## src/rtl/mixer_pkg.sv

```systemverilog
// Shared constants and helpers for the voice mixer: register map, unity gain
// and width-parameterised saturation.
package mixer_pkg;

    localparam logic [7:0] MIXER_GAIN_BASE = 8'h00;
    localparam logic [7:0] MIXER_SHIFT     = 8'h40;
    localparam logic [7:0] MIXER_CLEAR     = 8'h41;

    function automatic int unsigned unity_gain(input int unsigned gain_width);
        return 32'd1 << (gain_width - 1);
    endfunction

    // Clamp a sign-extended value to the signed range of `width` bits.
    function automatic logic signed [63:0] saturate(input logic signed [63:0] value,
                                                    input int unsigned width);
        logic signed [63:0] hi;
        logic signed [63:0] lo;
        hi = (64'sd1 <<< (width - 1)) - 64'sd1;
        lo = -(64'sd1 <<< (width - 1));
        if (value > hi) begin
            return hi;
        end
        if (value < lo) begin
            return lo;
        end
        return value;
    endfunction

endpackage

```

## src/rtl/voice_mixer_if.sv

```systemverilog
// Bundles the core subsample stream, the config write bus and the sample
// output handshake of the voice mixer.
interface voice_mixer_if #(
    parameter int NUM_VOICES      = 16,
    parameter int SUBSAMPLE_WIDTH = 16,
    parameter int SAMPLE_WIDTH    = 16
);
    localparam int VOICE_WIDTH = (NUM_VOICES > 1) ? $clog2(NUM_VOICES) : 1;

    logic signed [SUBSAMPLE_WIDTH-1:0] subsample;
    logic                              subsample_valid;
    logic [VOICE_WIDTH-1:0]            subsample_voice;
    logic                              subsample_last;
    logic                              reg_write_enable;
    logic [7:0]                        reg_address;
    logic [15:0]                       reg_value;
    logic signed [SAMPLE_WIDTH-1:0]    sample;
    logic                              sample_valid;
    logic                              sample_ready;
    logic                              clipped;
    logic                              overrun;

    modport master (
        output subsample, subsample_valid, subsample_voice, subsample_last,
        output reg_write_enable, reg_address, reg_value, sample_ready,
        input  sample, sample_valid, clipped, overrun
    );

    modport slave (
        input  subsample, subsample_valid, subsample_voice, subsample_last,
        input  reg_write_enable, reg_address, reg_value, sample_ready,
        output sample, sample_valid, clipped, overrun
    );

endinterface

```

## src/rtl/voice_mixer_sample_fifo.sv

```systemverilog
// Small synchronous FIFO with a registered head; callers present only
// qualified push/pop requests.
module sample_fifo #(
    parameter int WIDTH = 16,
    parameter int DEPTH = 4
) (
    input  logic                     i_Clock,
    input  logic                     i_Reset,
    input  logic                     push,
    input  logic [WIDTH-1:0]         push_data,
    input  logic                     pop,
    output logic [WIDTH-1:0]         head,
    output logic                     full,
    output logic                     empty,
    output logic [$clog2(DEPTH):0]   count
);
    localparam int PTR_WIDTH   = $clog2(DEPTH);
    localparam int COUNT_WIDTH = PTR_WIDTH + 1;

    logic [WIDTH-1:0]       mem [DEPTH];
    logic [PTR_WIDTH-1:0]   rd_ptr;
    logic [PTR_WIDTH-1:0]   wr_ptr;
    logic [PTR_WIDTH-1:0]   rd_next;
    logic [COUNT_WIDTH-1:0] count_next;
    logic [WIDTH-1:0]       head_next;

    assign full  = (count == COUNT_WIDTH'(DEPTH));
    assign empty = (count == '0);

    // The head register tracks whichever element will be at the front after
    // this edge; a push into an empty (or emptying) FIFO bypasses the array.
    always_comb begin
        rd_next    = rd_ptr + PTR_WIDTH'(pop);
        count_next = count + COUNT_WIDTH'(push) - COUNT_WIDTH'(pop);
        head_next  = head;
        if (count_next != '0) begin
            if (push && (count == '0 || (pop && count == COUNT_WIDTH'(1)))) begin
                head_next = push_data;
            end else begin
                head_next = mem[rd_next];
            end
        end
    end

    always_ff @(posedge i_Clock) begin
        if (push) begin
            mem[wr_ptr] <= push_data;
        end
    end

    always_ff @(posedge i_Clock) begin
        if (i_Reset) begin
            rd_ptr <= '0;
            wr_ptr <= '0;
            count  <= '0;
            head   <= '0;
        end else begin
            rd_ptr <= rd_next;
            wr_ptr <= wr_ptr + PTR_WIDTH'(push);
            count  <= count_next;
            head   <= head_next;
        end
    end

endmodule

```

## src/rtl/voice_mixer.sv

```systemverilog
// Per-voice gain, frame accumulation, master shift and saturation of core
// subsamples into one output sample per frame, queued for the DAC side.
module voice_mixer
    import mixer_pkg::*;
#(
    parameter int NUM_VOICES      = 16,
    parameter int SUBSAMPLE_WIDTH = 16,
    parameter int SAMPLE_WIDTH    = 16,
    parameter int GAIN_WIDTH      = 8,
    parameter int FIFO_DEPTH      = 4
) (
    input logic        i_Clock,
    input logic        i_Reset,
    voice_mixer_if.slave bus
);
    localparam int VOICE_WIDTH = (NUM_VOICES > 1) ? $clog2(NUM_VOICES) : 1;
    localparam int P_WIDTH     = SUBSAMPLE_WIDTH + 1;
    localparam int PROD_WIDTH  = SUBSAMPLE_WIDTH + GAIN_WIDTH + 1;
    localparam int ACC_WIDTH   = SUBSAMPLE_WIDTH + 1 + $clog2(NUM_VOICES);
    localparam logic [GAIN_WIDTH-1:0] GAIN_UNITY  = GAIN_WIDTH'(unity_gain(GAIN_WIDTH));
    localparam logic [3:0]            SHIFT_RESET = 4'($clog2(NUM_VOICES));

    logic [GAIN_WIDTH-1:0]          gain [NUM_VOICES];
    logic [3:0]                     master_shift;
    logic [GAIN_WIDTH-1:0]          voice_gain;
    logic [7:0]                     gain_offset;
    logic signed [PROD_WIDTH-1:0]   product;
    logic signed [PROD_WIDTH-1:0]   product_scaled;
    logic signed [P_WIDTH-1:0]      p_q;
    logic                           p_valid_q;
    logic                           p_last_q;
    logic signed [ACC_WIDTH-1:0]    acc_q;
    logic signed [ACC_WIDTH-1:0]    acc_sum;
    logic signed [ACC_WIDTH-1:0]    acc_shifted;
    logic signed [63:0]             sat_wide;
    logic signed [SAMPLE_WIDTH-1:0] sample_sat;
    logic                           frame_done;
    logic                           clip_event;
    logic                           overrun_event;
    logic                           clear_clip;
    logic                           clear_overrun;
    logic                           fifo_push;
    logic                           fifo_pop;
    logic                           fifo_full;
    logic                           fifo_empty;
    logic [SAMPLE_WIDTH-1:0]        fifo_head;
    logic [$clog2(FIFO_DEPTH):0]    fifo_count;
    logic                           clipped_q;
    logic                           overrun_q;

    // Out-of-range voice indices mix at gain 0.
    always_comb begin
        voice_gain = '0;
        if (int'(bus.subsample_voice) < NUM_VOICES) begin
            voice_gain = gain[bus.subsample_voice];
        end
    end

    assign product        = PROD_WIDTH'(bus.subsample) * PROD_WIDTH'($signed({1'b0, voice_gain}));
    assign product_scaled = product >>> (GAIN_WIDTH - 1);

    assign acc_sum     = acc_q + ACC_WIDTH'(p_q);
    assign acc_shifted = acc_sum >>> master_shift;
    assign sat_wide    = saturate(64'(acc_shifted), SAMPLE_WIDTH);
    assign sample_sat  = sat_wide[SAMPLE_WIDTH-1:0];

    assign frame_done    = p_valid_q && p_last_q;
    assign clip_event    = frame_done && (sat_wide != 64'(acc_shifted));
    assign fifo_pop      = bus.sample_ready && !fifo_empty;
    assign fifo_push     = frame_done && (!fifo_full || fifo_pop);
    assign overrun_event = frame_done && !fifo_push;

    assign gain_offset   = bus.reg_address - MIXER_GAIN_BASE;
    assign clear_clip    = bus.reg_write_enable && (bus.reg_address == MIXER_CLEAR) && bus.reg_value[0];
    assign clear_overrun = bus.reg_write_enable && (bus.reg_address == MIXER_CLEAR) && bus.reg_value[1];

    always_ff @(posedge i_Clock) begin
        if (i_Reset) begin
            for (int v = 0; v < NUM_VOICES; v++) begin
                gain[v] <= GAIN_UNITY;
            end
            master_shift <= SHIFT_RESET;
            p_q          <= '0;
            p_valid_q    <= 1'b0;
            p_last_q     <= 1'b0;
            acc_q        <= '0;
            clipped_q    <= 1'b0;
            overrun_q    <= 1'b0;
        end else begin
            p_valid_q <= bus.subsample_valid;
            if (bus.subsample_valid) begin
                p_q      <= product_scaled[P_WIDTH-1:0];
                p_last_q <= bus.subsample_last;
            end
            if (p_valid_q) begin
                acc_q <= p_last_q ? '0 : acc_sum;
            end
            if (bus.reg_write_enable) begin
                if (gain_offset < 8'(NUM_VOICES)) begin
                    gain[gain_offset[VOICE_WIDTH-1:0]] <= bus.reg_value[GAIN_WIDTH-1:0];
                end else if (bus.reg_address == MIXER_SHIFT) begin
                    master_shift <= bus.reg_value[3:0];
                end
            end
            // A new event in the same cycle as a clear leaves the flag set.
            clipped_q <= (clipped_q && !clear_clip) || clip_event;
            overrun_q <= (overrun_q && !clear_overrun) || overrun_event;
        end
    end

    sample_fifo #(
        .WIDTH (SAMPLE_WIDTH),
        .DEPTH (FIFO_DEPTH)
    ) u_fifo (
        .i_Clock   (i_Clock),
        .i_Reset   (i_Reset),
        .push      (fifo_push),
        .push_data (sample_sat),
        .pop       (fifo_pop),
        .head      (fifo_head),
        .full      (fifo_full),
        .empty     (fifo_empty),
        .count     (fifo_count)
    );

    assign bus.sample       = fifo_head;
    assign bus.sample_valid = !fifo_empty;
    assign bus.clipped      = clipped_q;
    assign bus.overrun      = overrun_q;

    logic unused_bits;
    assign unused_bits = ^{fifo_count, product_scaled[PROD_WIDTH-1:P_WIDTH],
                           sat_wide[63:SAMPLE_WIDTH], bus.reg_value[15:GAIN_WIDTH]};

endmodule

```

## src/flat_wrapper.sv

```systemverilog
// flat-port wrapper written by rule: the top's interface ports become plain ports
module voice_mixer_flat import mixer_pkg::*;
#(
    parameter int NUM_VOICES      = 16,
    parameter int SUBSAMPLE_WIDTH = 16,
    parameter int SAMPLE_WIDTH    = 16,
    parameter int GAIN_WIDTH      = 8,
    parameter int FIFO_DEPTH      = 4
)
  (i_Clock, i_Reset, bus_subsample, bus_subsample_valid, bus_subsample_voice, bus_subsample_last, bus_reg_write_enable, bus_reg_address, bus_reg_value, bus_sample_ready, bus_sample, bus_sample_valid, bus_clipped, bus_overrun);
  voice_mixer_if #(.NUM_VOICES(NUM_VOICES), .SUBSAMPLE_WIDTH(SUBSAMPLE_WIDTH), .SAMPLE_WIDTH(SAMPLE_WIDTH)) bus_i ();
  input logic i_Clock;
  input logic i_Reset;
  input wire logic [$bits(bus_i.subsample)-1:0] bus_subsample;
  input wire logic [$bits(bus_i.subsample_valid)-1:0] bus_subsample_valid;
  input wire logic [$bits(bus_i.subsample_voice)-1:0] bus_subsample_voice;
  input wire logic [$bits(bus_i.subsample_last)-1:0] bus_subsample_last;
  input wire logic [$bits(bus_i.reg_write_enable)-1:0] bus_reg_write_enable;
  input wire logic [$bits(bus_i.reg_address)-1:0] bus_reg_address;
  input wire logic [$bits(bus_i.reg_value)-1:0] bus_reg_value;
  input wire logic [$bits(bus_i.sample_ready)-1:0] bus_sample_ready;
  output wire logic [$bits(bus_i.sample)-1:0] bus_sample;
  output wire logic [$bits(bus_i.sample_valid)-1:0] bus_sample_valid;
  output wire logic [$bits(bus_i.clipped)-1:0] bus_clipped;
  output wire logic [$bits(bus_i.overrun)-1:0] bus_overrun;
  assign bus_i.subsample = bus_subsample;
  assign bus_i.subsample_valid = bus_subsample_valid;
  assign bus_i.subsample_voice = bus_subsample_voice;
  assign bus_i.subsample_last = bus_subsample_last;
  assign bus_i.reg_write_enable = bus_reg_write_enable;
  assign bus_i.reg_address = bus_reg_address;
  assign bus_i.reg_value = bus_reg_value;
  assign bus_i.sample_ready = bus_sample_ready;
  assign bus_sample = bus_i.sample;
  assign bus_sample_valid = bus_i.sample_valid;
  assign bus_clipped = bus_i.clipped;
  assign bus_overrun = bus_i.overrun;
  voice_mixer #(.NUM_VOICES(NUM_VOICES), .SUBSAMPLE_WIDTH(SUBSAMPLE_WIDTH), .SAMPLE_WIDTH(SAMPLE_WIDTH), .GAIN_WIDTH(GAIN_WIDTH), .FIFO_DEPTH(FIFO_DEPTH)) u_core (.i_Clock(i_Clock), .i_Reset(i_Reset), .bus(bus_i));
endmodule
```

## config.mk

```make
export PLATFORM = asap7
export DESIGN_NAME = voice_mixer_flat
export DESIGN_NICKNAME = d
export VERILOG_FILES = /design/src/rtl/mixer_pkg.sv /design/src/rtl/voice_mixer_if.sv /design/src/rtl/voice_mixer_sample_fifo.sv /design/src/rtl/voice_mixer.sv /design/src/flat_wrapper.sv
export SDC_FILE = /design/constraint.sdc
export NUM_CORES = 1
export LEC_CHECK = 0
export ABC_CLOCK_PERIOD_IN_PS = 1711
export BUFFER_PORTS_ARGS = -buffer_cell BUFx2_ASAP7_75t_R
export CORE_ASPECT_RATIO = 2
export CORE_MARGIN = 0.5
export CORE_UTILIZATION = 45
export CORNER = TC
export CTS_CLUSTER_DIAMETER = 25
export DETAILED_ROUTE_END_ITERATION = 7
export HOLD_SLACK_MARGIN = 12.0
export SETUP_SLACK_MARGIN = 50.0
export SLEW_MARGIN = 20
export SYNTH_ARGS = -nofsm -noshare
export SYNTH_HDL_FRONTEND = slang
export SYNTH_HIERARCHICAL = 1
export SYNTH_MINIMUM_KEEP_SIZE = 0
export SYNTH_SLANG_ARGS = --single-unit
```

## constraint.sdc

```tcl
# times in ps, capacitances in fF
create_clock -name i_Clock -period 1711 [get_ports i_Clock]
set_input_delay 256.65 -clock i_Clock [delete_from_list [all_inputs] [get_ports i_Clock]]
set_output_delay 256.65 -clock i_Clock [all_outputs]
set_load 1 [all_outputs]
```

## asap7_excerpts/config.mk

```make
# From asap7/config.mk (excerpt)
# The design's config.mk overrides what is set with ?=.
export DONT_USE_CELLS          = *x1p*_ASAP7* *xp*_ASAP7*
export DONT_USE_CELLS          += SDF* ICG*
export PLACE_DENSITY ?= 0.60
export MIN_ROUTING_LAYER       ?= M2
export MIN_CLK_ROUTING_LAYER   ?= M4
export MAX_ROUTING_LAYER       ?= M7
```

## asap7_excerpts/tech.lef

```lef
# From asap7/lef/asap7_tech_1x_201209.lef (excerpt)
LAYER M2
  TYPE ROUTING ;
  DIRECTION HORIZONTAL ;
  WIDTH 0.018 ;
  PITCH 0.045 0.036 ;
END M2
LAYER M3
  TYPE ROUTING ;
  DIRECTION VERTICAL ;
  PITCH 0.036 ;
  WIDTH 0.018 ;
END M3
LAYER M4
  TYPE ROUTING ;
  DIRECTION HORIZONTAL ;
  PITCH 0.048 ;
  WIDTH 0.024 ;
END M4
LAYER M5
  TYPE ROUTING ;
  DIRECTION VERTICAL ;
  PITCH 0.048 ;
  WIDTH 0.024 ;
END M5
LAYER M6
  TYPE ROUTING ;
  DIRECTION HORIZONTAL ;
  PITCH 0.064 ;
  WIDTH 0.032 ;
END M6
LAYER M7
  TYPE ROUTING ;
  DIRECTION VERTICAL ;
  PITCH 0.064 ;
  WIDTH 0.032 ;
  TYPE ROUTING ;
  DIRECTION VERTICAL ;
END M7
# From asap7/lef/asap7sc7p5t_28_R_1x_220121a.lef (excerpt)
SITE asap7sc7p5t
  CLASS CORE ;
  SIZE 0.054 BY 0.270 ;
END asap7sc7p5t
```

## asap7_excerpts/setRC.tcl

```tcl
# From asap7/setRC.tcl (excerpt)
# kohm/um and fF/um, for estimates until the routed wires are extracted.
set_layer_rc -layer M2 -resistance 4.62311E-02 -capacitance 1.84542E-01
set_layer_rc -layer M3 -resistance 3.63251E-02 -capacitance 1.53955E-01
set_layer_rc -layer M4 -resistance 2.03083E-02 -capacitance 1.89434E-01
set_layer_rc -layer M5 -resistance 1.93005E-02 -capacitance 1.71593E-01
set_layer_rc -layer M6 -resistance 1.18619E-02 -capacitance 1.76146E-01
set_layer_rc -layer M7 -resistance 1.25311E-02 -capacitance 1.47030E-01
set_wire_rc -signal -resistance 3.23151E-02 -capacitance 1.73323E-01
set_wire_rc -clock -resistance 5.13971E-02 -capacitance 1.44549E-01
```

## asap7_excerpts/cells.lib

```liberty
/* Excerpt of the cell library that the flow read, with its values unchanged. It holds, for a
   selection of cell families, the type with the most instances after synthesis of run 1. It also
   covers part of the worst setup path after layout of run 1. Some of that path's arcs have their
   delay table, with only the index points near the path's slews and loads. Of an arc's conditions,
   only those that set its delay on the path are kept. Units and nominal conditions, the same in
   each file, are given once. Other cells, attributes and tables are omitted. */
/* asap7/lib/NLDM/asap7sc7p5t_AO_RVT_TT_nldm_211120.lib.gz */
library (asap7sc7p5t_AO_RVT_TT_nldm_211120) {
  delay_model : table_lookup;
  capacitive_load_unit (1,ff);
  leakage_power_unit : "1pW";
  time_unit : "1ps";
  voltage_unit : "1V";
  input_threshold_pct_fall : 50;
  input_threshold_pct_rise : 50;
  nom_temperature : 25;
  nom_voltage : 0.7;
  output_threshold_pct_fall : 50;
  output_threshold_pct_rise : 50;
  slew_lower_threshold_pct_fall : 10;
  slew_lower_threshold_pct_rise : 10;
  slew_upper_threshold_pct_fall : 90;
  slew_upper_threshold_pct_rise : 90;
  operating_conditions (PVT_0P7V_25C) {
    process : 1;
    temperature : 25;
    voltage : 0.7;
  }
  lu_table_template (delay_template_7x7_x1) {
    variable_1 : input_net_transition;
    variable_2 : total_output_net_capacitance;
  }
  cell (AO21x1_ASAP7_75t_R) {
    area : 0.08748;
    leakage_power () {
      value : 121.333;
    }
    pin (Y) {
      direction : output;
      function : "(A1 * A2) + (B)";
    }
    pin (A1) {
      direction : input;
      capacitance : 0.556025;
      rise_capacitance : 0.556025;
      fall_capacitance : 0.547479;
    }
    pin (A2) {
      direction : input;
      capacitance : 0.57002;
      rise_capacitance : 0.57002;
      fall_capacitance : 0.56961;
    }
    pin (B) {
      direction : input;
      capacitance : 0.570737;
      rise_capacitance : 0.56451;
      fall_capacitance : 0.570737;
    }
  }
  cell (AOI22x1_ASAP7_75t_R) {
    area : 0.1458;
    pin (Y) {
      direction : output;
      function : "(!A1 * !B1) + (!A1 * !B2) + (!A2 * !B1) + (!A2 * !B2)";
      timing () {
        related_pin : "B2";
        timing_sense : negative_unate;
        timing_type : combinational;
        when : "(!A1 * A2 * B1)";
        cell_rise (delay_template_7x7_x1) {
          index_1 ("10, 20, 40");
          index_2 ("2.88, 5.76, 11.52");
          values ( \
            "22.0386, 33.2867, 55.6096", \
            "24.6317, 35.9448, 58.3262", \
            "29.6523, 41.1379, 63.525" \
          );
        }
      }
    }
    pin (A1) {
      direction : input;
      capacitance : 1.07125;
      rise_capacitance : 1.07125;
      fall_capacitance : 1.05369;
    }
    pin (A2) {
      direction : input;
      capacitance : 1.20547;
      rise_capacitance : 1.20541;
      fall_capacitance : 1.20547;
    }
    pin (B1) {
      direction : input;
      capacitance : 0.977455;
      rise_capacitance : 0.977455;
      fall_capacitance : 0.976512;
    }
    pin (B2) {
      direction : input;
      capacitance : 1.12135;
      rise_capacitance : 1.10734;
      fall_capacitance : 1.12135;
    }
  }
}
/* asap7/lib/NLDM/asap7sc7p5t_INVBUF_RVT_TT_nldm_220122.lib.gz */
library (asap7sc7p5t_INVBUF_RVT_TT_nldm_211120) {
  cell (INVx1_ASAP7_75t_R) {
    area : 0.04374;
    leakage_power () {
      value : 51.1588;
    }
    pin (Y) {
      direction : output;
      function : "!A";
    }
    pin (A) {
      direction : input;
      capacitance : 0.619928;
      rise_capacitance : 0.619928;
      fall_capacitance : 0.619647;
    }
  }
}
/* asap7/lib/NLDM/asap7sc7p5t_OA_RVT_TT_nldm_211120.lib.gz */
library (asap7sc7p5t_OA_RVT_TT_nldm_211120) {
  lu_table_template (delay_template_7x7_x1) {
    variable_1 : input_net_transition;
    variable_2 : total_output_net_capacitance;
  }
  cell (OAI21x1_ASAP7_75t_R) {
    area : 0.11664;
    pin (Y) {
      direction : output;
      function : "(!A1 * !A2) + (!B)";
      timing () {
        related_pin : "A1";
        timing_sense : negative_unate;
        timing_type : combinational;
        cell_rise (delay_template_7x7_x1) {
          index_1 ("10, 20, 40, 80");
          index_2 ("1.44, 2.88, 5.76");
          values ( \
            "14.727, 20.4185, 31.5702", \
            "18.023, 23.7343, 34.8714", \
            "23.4895, 30.292, 41.7025", \
            "30.8957, 39.9554, 54.438" \
          );
        }
      }
    }
    pin (A1) {
      direction : input;
      capacitance : 1.1124;
      rise_capacitance : 1.1124;
      fall_capacitance : 1.09705;
    }
    pin (A2) {
      direction : input;
      capacitance : 0.952497;
      rise_capacitance : 0.952497;
      fall_capacitance : 0.952422;
    }
    pin (B) {
      direction : input;
      capacitance : 1.25069;
      rise_capacitance : 1.24855;
      fall_capacitance : 1.25069;
    }
  }
}
/* asap7/lib/NLDM/asap7sc7p5t_SEQ_RVT_TT_nldm_220123.lib */
library (asap7sc7p5t_SEQ_RVT_TT_nldm_220123) {
  cell (DFFHQNx1_ASAP7_75t_R) {
    area : 0.2916;
    leakage_power () {
      value : 229.737;
    }
    pin (QN) {
      direction : output;
      function : "IQN";
    }
    pin (CLK) {
      direction : input;
      capacitance : 0.474736;
      rise_capacitance : 0.474467;
      fall_capacitance : 0.474736;
    }
    pin (D) {
      direction : input;
      capacitance : 0.558822;
      rise_capacitance : 0.558822;
      fall_capacitance : 0.555706;
    }
    ff (IQN,IQNN) {
      clocked_on : "CLK";
      next_state : "!D";
    }
  }
}
/* asap7/lib/NLDM/asap7sc7p5t_SIMPLE_RVT_TT_nldm_211120.lib.gz */
library (asap7sc7p5t_SIMPLE_RVT_TT_nldm_211120) {
  lu_table_template (delay_template_7x7_x1) {
    variable_1 : input_net_transition;
    variable_2 : total_output_net_capacitance;
  }
  cell (AND2x2_ASAP7_75t_R) {
    area : 0.08748;
    pin (Y) {
      direction : output;
      function : "(A * B)";
      timing () {
        related_pin : "B";
        timing_sense : positive_unate;
        timing_type : combinational;
        cell_rise (delay_template_7x7_x1) {
          index_1 ("80, 160");
          index_2 ("1.44, 2.88");
          values ( \
            "35.9253, 39.6315", \
            "44.7857, 48.6958" \
          );
        }
      }
    }
    pin (A) {
      direction : input;
      capacitance : 0.483326;
      rise_capacitance : 0.483326;
      fall_capacitance : 0.470103;
    }
    pin (B) {
      direction : input;
      capacitance : 0.526322;
      rise_capacitance : 0.526025;
      fall_capacitance : 0.526322;
    }
  }
  cell (NAND3x1_ASAP7_75t_R) {
    area : 0.16038;
    pin (Y) {
      direction : output;
      function : "(!A) + (!B) + (!C)";
      timing () {
        related_pin : "B";
        timing_sense : negative_unate;
        timing_type : combinational;
        cell_fall (delay_template_7x7_x1) {
          index_1 ("20, 40, 80");
          index_2 ("2.88, 5.76");
          values ( \
            "18.4197, 26.5302", \
            "22.3745, 31.3846", \
            "28.0772, 38.8697" \
          );
        }
      }
    }
    pin (A) {
      direction : input;
      capacitance : 1.29358;
      rise_capacitance : 1.29249;
      fall_capacitance : 1.29358;
    }
    pin (B) {
      direction : input;
      capacitance : 1.26033;
      rise_capacitance : 1.26033;
      fall_capacitance : 1.20717;
    }
    pin (C) {
      direction : input;
      capacitance : 1.208;
      rise_capacitance : 1.208;
      fall_capacitance : 1.14982;
    }
  }
}
```

-- Cells and area after synthesis of run 1, for the excerpt's cell types
- instances and area (cell ; count ; total area (sq um)):
    INVx1 ; 319 ; 13.953
    AO21x1 ; 273 ; 23.882
    DFFHQNx1 ; 261 ; 76.108
    AND2x2 ; 194 ; 16.971
    OAI21x1 ; 82 ; 9.564
    NAND3x1 ; 16 ; 2.566
    AOI22x1 ; 9 ; 1.312
    other types (42) ; 1302 ; 148.060
    total ; 2456 ; 292.416

-- Cell delays on the worst setup path of the routed design of run 1
With extracted wires. A load is pins plus wire; the timer also models wire resistance, so a delay can differ from the table's value at that load.
- path type: input to register
- input arrival: 256.6 ps
- arcs (cell ; pins ; transitions ; input wire delay (ps) ; input transition (ps) ; load (fF) ; cell delay (ps)):
    BUFx2 ; A->Y ; rise->rise ; 0.0 ; 0.1 ; 22.92 ; 55.7
    INVx2 ; A->Y ; rise->fall ; 9.9 ; 115.3 ; 17.88 ; 62.2
    AND2x2 ; B->Y ; fall->fall ; 10.8 ; 99.9 ; 6.56 ; 53.0
    AOI22x1 ; B2->Y ; fall->rise ; 2.0 ; 31.2 ; 5.37 ; 35.9
    NAND3x1 ; B->Y ; rise->fall ; 3.8 ; 60.4 ; 5.00 ; 32.4
    NAND2x1 ; A->Y ; fall->rise ; 0.1 ; 46.6 ; 12.60 ; 71.6
    AND2x2 ; B->Y ; rise->rise ; 4.5 ; 125.6 ; 2.16 ; 42.8
    FAx1 ; B->SN ; rise->fall ; 0.2 ; 17.9 ; 0.80 ; 42.0
    INVx1 ; A->Y ; fall->rise ; 0.1 ; 28.9 ; 1.63 ; 18.5
    FAx1 ; CI->SN ; rise->fall ; 0.2 ; 21.9 ; 0.80 ; 42.9
    INVx1 ; A->Y ; fall->rise ; 0.1 ; 28.8 ; 1.63 ; 18.5
    FAx1 ; CI->SN ; rise->fall ; 0.2 ; 21.8 ; 0.69 ; 40.8
    INVx1 ; A->Y ; fall->rise ; 0.1 ; 26.9 ; 2.47 ; 21.6
    FAx1 ; B->SN ; rise->fall ; 0.4 ; 28.2 ; 4.15 ; 106.9
    XOR2x2 ; B->Y ; fall->rise ; 0.4 ; 123.7 ; 2.02 ; 60.0
    NAND2x1 ; B->Y ; rise->fall ; 0.1 ; 17.3 ; 2.29 ; 14.9
    OR3x1 ; B->Y ; fall->fall ; 0.2 ; 19.9 ; 2.20 ; 37.5
    AO21x1 ; B->Y ; fall->fall ; 0.5 ; 22.6 ; 1.05 ; 26.5
    AO31x2 ; B->Y ; fall->fall ; 0.1 ; 12.2 ; 1.69 ; 22.4
    AO21x2 ; A1->Y ; fall->fall ; 0.2 ; 10.3 ; 6.51 ; 35.4
    OAI21x1 ; A1->Y ; fall->rise ; 2.0 ; 30.5 ; 1.79 ; 22.3
    AND5x1 ; D->Y ; rise->rise ; 0.3 ; 27.1 ; 0.97 ; 44.5
    AO211x2 ; B->Y ; rise->rise ; 0.1 ; 18.6 ; 0.71 ; 25.6
- data arrival time: 1226.8 ps
- data required time: 1779.2 ps
- slack: 552.4 ps

==> metrics, run 1 <==
grt ovf=0; CTS Root Cell=BUFx8; Final Non-Filler Cells=2,652; placed cell area=292 um^2; Inst Count DP=2,627; dpl hpwl=5.14 mm; worst endpoint required time=1779 ps; Final Instance Area=298 um^2; hold crit path type=reg -> reg; Vias/cell=7.51; H-tree Lvls=1; worst skew pair latency=87 ps; DR vias=19,900; post-CTS resize count=0; Final Skew=9.73 ps; Tot GR Track Use=11.3%; worst setup margin=552 ps; wire length per cell=2.49 um; Hold Vio Cnt, Final=0; Synth Area per Inst=0.119 um^2; post-layout net count=2,517; area of the multi-input gates=188 um^2; Mapped Cells=2,454; Sw Share=40.4%; # IOs=69; Worst Setup End Kind=flop; Final Power=1.00 mW; fin crit share=67.7%; Worst path most repeated cell=FAx1; gpl congestion=0.598; power density over cell area=3370 nW/um^2; type of origin of the critical path=input pin; Max-cap violations=0; M3 WL=4.25 mm; Syn Std Cell Area=292 um^2; VDD IR max=1210 uV; initial core utilization=45.3%; drt drc=0; Cell Int Power=0.599 mW; fin. max-slew vios=0; Clock Path Buffers=3; drt pass-1 iters=4; Slew @ Worst Pin=244 ps; DR WL M4=260 um; Comb power frac=62.2%; largest net degree at the start of global routing=115; clock tree from TritonCTS=built; postcts setup bufs=0; fmax=863 MHz; slowest stage delay, CP=107 ps; IO Port Bufs=60; die area=705 um^2; share of cells above drive strength 1=30.5%; crit-path cells=BUFx2 -> INVx2 -> AND2x2 -> AOI22x1 -> NAND3x1 -> NAND2x1 -> AND2x2 -> FAx1 -> INVx1 -> FAx1 -> INVx1 -> FAx1 -> INVx1 -> FAx1 -> XOR2x2 -> NAND2x1 -> OR3x1 -> AO21x1 -> AO31x2 -> AO21x2 -> OAI21x1 -> AND5x1 -> AO211x2; Seq pwr share=24.0%; minimum clock period=1159 ps; Detailed Route Iter0 Violations=488; P_sw=0.405 mW; Sequential Area=76.1 um^2; clk slew on worst S/H paths=17 ps; area grow syn2layout=1.93%; Synth warnings=34; final WL=6.61 mm; Worst Path Arrival=1227 ps; Die X=19.0 um; total CTS buffers=15; row cnt=133; Leak=260 nW; CP Max Fanout=28; Fill cells=3,335; run status=completed; Slew HR=23.9%; vias in the first global route=19,200; Slowest cell on crit path=FAx1; wire length on M2=1.90 mm; die outline height=37.0 um; Sum Neg Setup Slack=0 ps; CORE AREA=646 um^2; unrepaired setup endpoints after global routing=false; clock share of power=13.9%; post-route ant nets=0; clock sinks=261; setup slack at placement=480 ps; first-pass GRT wire length=10.0 mm; Syn Nets=2,593; Setup CP Type=in -> reg; final core occ=46.1%; final setup fails=0; WHS=66.2 ps; # hold bufs at CTS=0; Inserted Diodes=0
[placed cells by master, fill, tap and decap left out, types with 82 or more instances in the layout]
cell type    n
AND2x2     194
AND3x1     112
AO21x1     273
DFFHQNx1   261
FAx1        89
INVx1      316
NAND2x1    125
NOR2x1     110
OA211x2     88
OA21x2     139
OAI21x1     82
OR3x1       89
[final timing paths]
| kind | from | to | slack [ps] | cells past startpoint |
|---|---|---|---|---|
| setup reg to reg | u_core/gain[15][7] | u_core/p_q[11] | 812 | 21 |
| hold reg to reg | u_core/gain[15][1] | u_core/gain[15][1] | 66 | 2 |
| setup / recovery | bus_subsample_voice[1] | u_core/p_q[16] | 552 | 23 |
| hold / removal | u_core/gain[15][1] | u_core/gain[15][1] | 66 | 2 |
[worst max-delay path: cells and delay by family]
kind,cells,cell delay (ps)
and+or+nand+nor,7,297
AOI/OAI and AO/OA,6,168
buffers and inverters,5,176
adders and majority gates,4,233
xor gates and xnor gates,1,60
[layout make-up]
type                    instances  share of cell area [%]
multi-input cells            1705                    63.1
clock buffers                  21                    1.96
clock inverters                 4                   0.117
well taps                     266                    2.60
flip-flops and latches        261                    25.5
inverters                     320                    4.73
repair buffers                 75                    1.96
[state kept, by name (all words and copies together) (netlist names)]
| register | flops |
|---|---|
| u_core/acc_q | 21 |
| u_core/bus.clipped | 1 |
| u_core/bus.overrun | 1 |
| u_core/gain | 128 |
| u_core/master_shift | 4 |
| u_core/p_last_q | 1 |
| u_core/p_q | 17 |
| u_core/p_valid_q | 1 |
| u_core/u_fifo/count | 3 |
| u_core/u_fifo/head | 16 |
| u_core/u_fifo/mem | 64 |
| u_core/u_fifo/rd_ptr | 2 |
| u_core/u_fifo/wr_ptr | 2 |
[metal layers]
| metal | vias up | part of all wire [%] | global-route usage, % |
|---|---|---|---|
| M1 | 7869 | - | - |
| M2 | 11300 | 29 | 18.1 |
| M3 | 655 | 64 | 31.3 |
| M4 | 108 | 3.9 | 1.17 |
| M5 | 6 | 2.8 | 2.47 |
| M6 | 4 | 0 | 0 |
| M7 | - | 0.14 | 0.0869 |
[power groups by stage]
| stage | registers, mW | clock network, mW | logic [mW] |
|---|---|---|---|
| after CTS | 0.241 | 0.141 | 0.626 |
| after floorplan | 0.243 | 0 | 0.575 |
| final | 0.241 | 0.139 | 0.625 |
| after global routing | 0.242 | 0.146 | 0.653 |
| after global placement | 0.247 | 0 | 0.621 |
| after detailed placement | 0.247 | 0 | 0.626 |
Note: power is estimated with default switching activity, not from simulation.
==> run 2, diff against run 1 <==
- ABC_CLOCK_PERIOD_IN_PS: 1711 -> 1156
- clock period: 1711 -> 1156 ps (I/O delays scaled with it)
==> metrics, run 2 (same netlist as run 1, synthesis figures left out) <==
Top reg by flops=u_core/gain (unchanged); clock tree from TritonCTS=built (unchanged); wire length per cell=2.48 um (was 2.49 um); Sw Share=40.2% (was 40.4%); largest registers=u_core/gain x128, u_core/u_fifo/mem x64, u_core/acc_q x21 (unchanged); worst setup margin=186 ps (was 552 ps); unrepaired setup endpoints after global routing=false (unchanged); fin. max-slew vios=0 (unchanged); CTS Root Cell=BUFx8 (unchanged); CORE AREA=646 um^2 (unchanged); Comb power frac=62.2% (about the same); vias in the first global route=19,400 (was 19,200); # IOs=69 (unchanged); clk slew on worst S/H paths=18 ps (was 17 ps); hold crit path type=reg -> reg (unchanged); area grow syn2layout=2.33% (was 1.93%); worst skew pair latency=90 ps (was 87 ps); share of cells above drive strength 1=30.9% (was 30.5%); Setup CP Type=in -> reg (unchanged); VDD IR max=1600 uV (was 1210 uV); Seq pwr share=24.3% (was 24.0%); drt pass-1 iters=6 (was 4); type of origin of the critical path=input pin (unchanged); Tot GR Track Use=11.4% (was 11.3%); setup slack at placement=93.5 ps (was 480 ps); post-route ant nets=0 (unchanged); Cell Int Power=0.885 mW (was 0.599 mW); die area=705 um^2 (unchanged); row cnt=133 (unchanged); Worst Path Arrival=1042 ps (was 1227 ps); dpl hpwl=5.24 mm (was 5.14 mm); most frequent cells in the layout=316 x INVx1, 273 x AO21x1, 261 x DFFHQNx1 (unchanged); power density over cell area=4950 nW/um^2 (was 3370 nW/um^2); Clock Path Buffers=3 (unchanged); Final Power=1.48 mW (was 1.00 mW); post-layout net count=2,531 (was 2,517); Hold Vio Cnt, Final=0 (unchanged); gpl congestion=0.621 (was 0.598); run status=completed (unchanged); grt ovf=0 (unchanged); post-CTS resize count=0 (unchanged); Slew HR=27.1% (was 23.9%); drt drc=0 (unchanged); fmax=1030 MHz; largest net degree at the start of global routing=127 (was 115); postcts setup bufs=0 (unchanged); # hold bufs at CTS=0 (unchanged); Die X=19.0 um (unchanged); final WL=6.62 mm (was 6.61 mm); Worst Setup End Kind=flop (unchanged); Detailed Route Iter0 Violations=436 (was 488); Slew @ Worst Pin=233 ps (was 244 ps); die outline height=37.0 um (unchanged); DR vias=19,900 (about the same); final setup fails=0 (unchanged); Final Skew=10.2 ps (was 9.73 ps); Largest register FFs=128 (unchanged); Vias/cell=7.48 (was 7.51); worst endpoint required time=1228 ps (was 1779 ps); Inserted Diodes=0 (unchanged); IO Port Bufs=60 (unchanged); fin crit share=83.9%; Leak=262 nW (was 260 nW); CP Max Fanout=18 (was 28); Sum Neg Setup Slack=0 ps (unchanged); first-pass GRT wire length=10.1 mm (was 10.0 mm); commonest non-fill, non-tap cell in the layout=INVx1 (unchanged); Max-cap violations=0 (unchanged); P_sw=0.595 mW (was 0.405 mW); minimum clock period=970 ps; clock sinks=261 (unchanged); total CTS buffers=15 (unchanged); H-tree Lvls=1 (unchanged); clock share of power=13.5% (was 13.9%); initial core utilization=45.3% (unchanged)
run 2: worst paths after layout:
path,cells past startpoint,to,slack [ps],from
max,22,u_core/p_q[16],186,bus_subsample_voice[0]
min,2,u_core/gain[3][0],66,u_core/gain[3][0]
max reg2reg,21,u_core/u_fifo/mem[0][9],303,u_core/acc_q[1]
min reg2reg,2,u_core/gain[3][0],66,u_core/gain[3][0]
run 2: power groups by stage:
stage          Combinational (mW)  Clock (mW)  Sequential (mW)
2_1_floorplan               0.851           0            0.360
3_3_place_gp                0.917           0            0.370
3_5_place_dp                0.924           0            0.370
4_1_cts                     0.925       0.203            0.361
5_1_grt                     0.964       0.210            0.362
6_report                    0.920       0.200            0.360
run 2: area by class of cell:
cell class / count / area, um^2
clock inverters: 2 / 0.248
repair buffers: 89 / 7.23
well taps: 266 / 7.76
clock buffers: 23 / 5.72
fillers: 3361 / 347
flip-flops and latches: 261 / 76.1
inverters: 320 / 14.1
multi-input cells: 1705 / 188
run 2: critical path: stages:
cell and delay, ps:
BUFx2 34, BUFx3 45, OR2x2 31, OA211x2 36
AO21x1 24, AO221x1 39, OAI21x1 42, AND2x2 38
FAx1 69, XOR2x2 50, FAx1 39, INVx1 20
FAx1 114, OR2x2 50, MAJx2 28, OR3x1 32
OA21x2 21, AND3x1 16, AO21x2 34, OAI21x1 21
AND5x1 44, AO211x2 25
run 2: routing by layer:
metal / up-vias / track usage (%) / part of all wire, % / wire, um
M7: - / 0 / 0 / 0
M6: 0 / 0 / 0 / 0
M5: 0 / 3.18 / 3.6 / 241
M4: 133 / 1.31 / 4.0 / 267
M3: 693 / 31.3 / 64 / 4230
M2: 11200 / 17.7 / 28 / 1880
M1: 7897 / - / - / -
run 2: stage by stage:
step | instances | cell area (um^2) | util [%] | hold slack, ps
detailed placement | 2641 | 293 | 45.4 | 66.5
floorplan | 2454 | 292 | - | 65.0
global route | 2666 | 299 | 46.3 | 68.5
global placement | 2641 | 293 | 45.4 | 66.1
finish | 2666 | 299 | 46.3 | 66.5
CTS | 2666 | 299 | 46.3 | 66.6
==> run 3, diff against run 2 <==
- ABC_CLOCK_PERIOD_IN_PS: 1156 -> 801
- PLACE_DENSITY: not set -> 0.65
- clock period: 1156 -> 801 ps (I/O delays scaled with it)
==> metrics, run 3 (same netlist as run 1, synthesis figures left out) <==
run status=completed (unchanged); Max-cap violations=0 (unchanged); fmax=1280 MHz; final WL=6.93 mm (was 6.62 mm); type of origin of the critical path=input pin (unchanged); clock share of power=12.1% (was 13.5%); Final Non-Filler Cells=2,835 (was 2,666); Inserted Diodes=0 (unchanged); Cell Int Power=1.47 mW (was 0.885 mW); # IOs=69 (unchanged); Tot GR Track Use=11.8% (was 11.4%); drt pass-1 iters=4 (was 6); worst skew pair latency=90 ps (about the same); worst endpoint required time=880 ps (was 1228 ps); power density over cell area=7520 nW/um^2 (was 4950 nW/um^2); minimum clock period=783 ps; area grow syn2layout=8.49% (was 2.33%); Slew @ Worst Pin=218 ps (was 233 ps); wire length per cell=2.44 um (was 2.48 um); Sw Share=38.4% (was 40.2%); fin crit share=97.7%; Sum Neg Setup Slack=0 ps (unchanged); CORE AREA=646 um^2 (unchanged); placed cell area=306 um^2 (was 293 um^2); Largest register FFs=128 (unchanged); most frequent cells in the layout=315 x INVx1, 272 x AO21x1, 261 x DFFHQNx1 (was 316 x INVx1, 273 x AO21x1, 261 x DFFHQNx1); Worst Setup End Kind=flop (unchanged); largest net degree at the start of global routing=56 (was 127); Clock Path Buffers=3 (unchanged); H-tree Lvls=1 (unchanged); unrepaired setup endpoints after global routing=true (was false); largest registers=u_core/gain x128, u_core/u_fifo/mem x64, u_core/acc_q x21 (unchanged); Slew HR=31.9% (was 27.1%); share of cells above drive strength 1=35.9% (was 30.9%); CTS Root Cell=BUFx8 (unchanged); vias in the first global route=20,300 (was 19,400); Seq pwr share=21.5% (was 24.3%); Hold Vio Cnt, Final=0 (unchanged); Worst Path Arrival=862 ps (was 1042 ps); total CTS buffers=15 (unchanged); gpl congestion=0.619 (was 0.621); first-pass GRT wire length=10.5 mm (was 10.1 mm); worst setup margin=18.3 ps (was 186 ps); post-layout net count=2,699 (was 2,531); Detailed Route Iter0 Violations=460 (was 436); post-route ant nets=0 (unchanged); initial core utilization=45.3% (unchanged); dpl hpwl=5.50 mm (was 5.24 mm); commonest non-fill, non-tap cell in the layout=INVx1 (unchanged); row cnt=133 (unchanged); P_sw=0.917 mW (was 0.595 mW); die outline height=37.0 um (unchanged); Comb power frac=66.4% (was 62.2%); die area=705 um^2 (unchanged); fin. max-slew vios=0 (unchanged); VDD IR max=3200 uV (was 1600 uV); CP Max Fanout=8 (was 18); clk slew on worst S/H paths=17 ps (was 18 ps); IO Port Bufs=60 (unchanged); clock sinks=261 (unchanged); drt drc=0 (unchanged); hold crit path type=reg -> reg (unchanged); Final Power=2.39 mW (was 1.48 mW); clock tree from TritonCTS=built (unchanged); # hold bufs at CTS=0 (unchanged); Die X=19.0 um (unchanged); DR vias=21,000 (was 19,900); final setup fails=0 (unchanged); Final Skew=11.5 ps (was 10.2 ps); Vias/cell=7.40 (was 7.48); Inst Count DP=2,774 (was 2,641); Setup CP Type=in -> reg (unchanged); Leak=288 nW (was 262 nW); setup slack at placement=-123 ps (was 93.5 ps); Final Instance Area=317 um^2 (was 299 um^2); grt ovf=0 (unchanged); Top reg by flops=u_core/gain (unchanged)
run 3: cell count changes in the layout (fill, tap and decap cells not counted), moves of 4 or more:
cell,before,now
AND2x2,194,187
AND2x4,2,9
AND3x1,112,108
BUFx12f,0,7
BUFx2,61,57
BUFx3,25,170
BUFx4f,3,7
BUFx6f,3,19
run 3: area by class of cell:
class | instances | area (um^2)
timing repair buffer | 257 | 24.1
clock buffer | 22 | 5.64
fill | 3317 | 329
clock inverter | 4 | 0.394
sequential | 261 | 76.1
tap | 266 | 7.76
inverter | 320 | 14.1
multi-input combinational | 1705 | 189
run 3: power groups by stage:
stage	clock, mW	sequential, mW	combinational (mW)
after CTS	0.292	0.513	1.57
after global routing	0.302	0.514	1.65
after detailed placement	0	0.527	1.54
after global placement	0	0.526	1.52
after floorplan	0	0.520	1.24
final	0.289	0.512	1.58
run 3: routing by layer:
layer	wire length, um	GRT usage, %
M2	1920	18.0
M3	4430	32.6
M4	252	0.964
M5	307	3.65
M6	1	0.0181
M7	14	0.205
run 3: per-stage QoR:
stage	utilization [%]	hold slack [ps]
2_1_floorplan	-	65.0
5_1_grt	49.1	62.5
3_3_place_gp	47.3	66.2
3_5_place_dp	47.3	66.9
4_1_cts	48.9	63.8
6_report	49.1	66.9
run 3: worst paths after layout:
path / cells after the start / to / startpoint / slack, ps
hold reg to reg: 2 / u_core/gain[3][0] / u_core/gain[3][0] / 67
setup reg to reg: 23 / u_core/p_q[13] / u_core/gain[14][3] / 21
hold / removal: 2 / u_core/gain[3][0] / u_core/gain[3][0] / 67
setup / recovery: 24 / u_core/p_q[13] / bus_subsample_voice[0] / 18
run 3: worst max-delay path, stage by stage:
cell and delay, ps:
BUFx12f 15, BUFx12f 25, AND2x4 17, AO21x1 21, AO222x2 48, OAI22x1 32
BUFx6f 31, AND2x4 21, FAx1 40, INVx1 19, FAx1 42, BUFx3 25
XOR2x2 31, FAx1 74, OA21x2 30, OR2x2 25, AO221x1 41, AO21x1 27
AO32x1 35, AO21x2 31, AOI21x1 30, BUFx3 28, AOI21x1 9, OR3x1 27
run 3: what timing repair did:
action | 4_1_cts | 5_1_grt
pin swaps | 58 | 39
endpoints found under the setup margin | 44 | 28
hold endpoints to repair | 0 | 0
gates resized for setup | 45 | 5
setup buffers | 20 | 10
cloned | 5 | 0
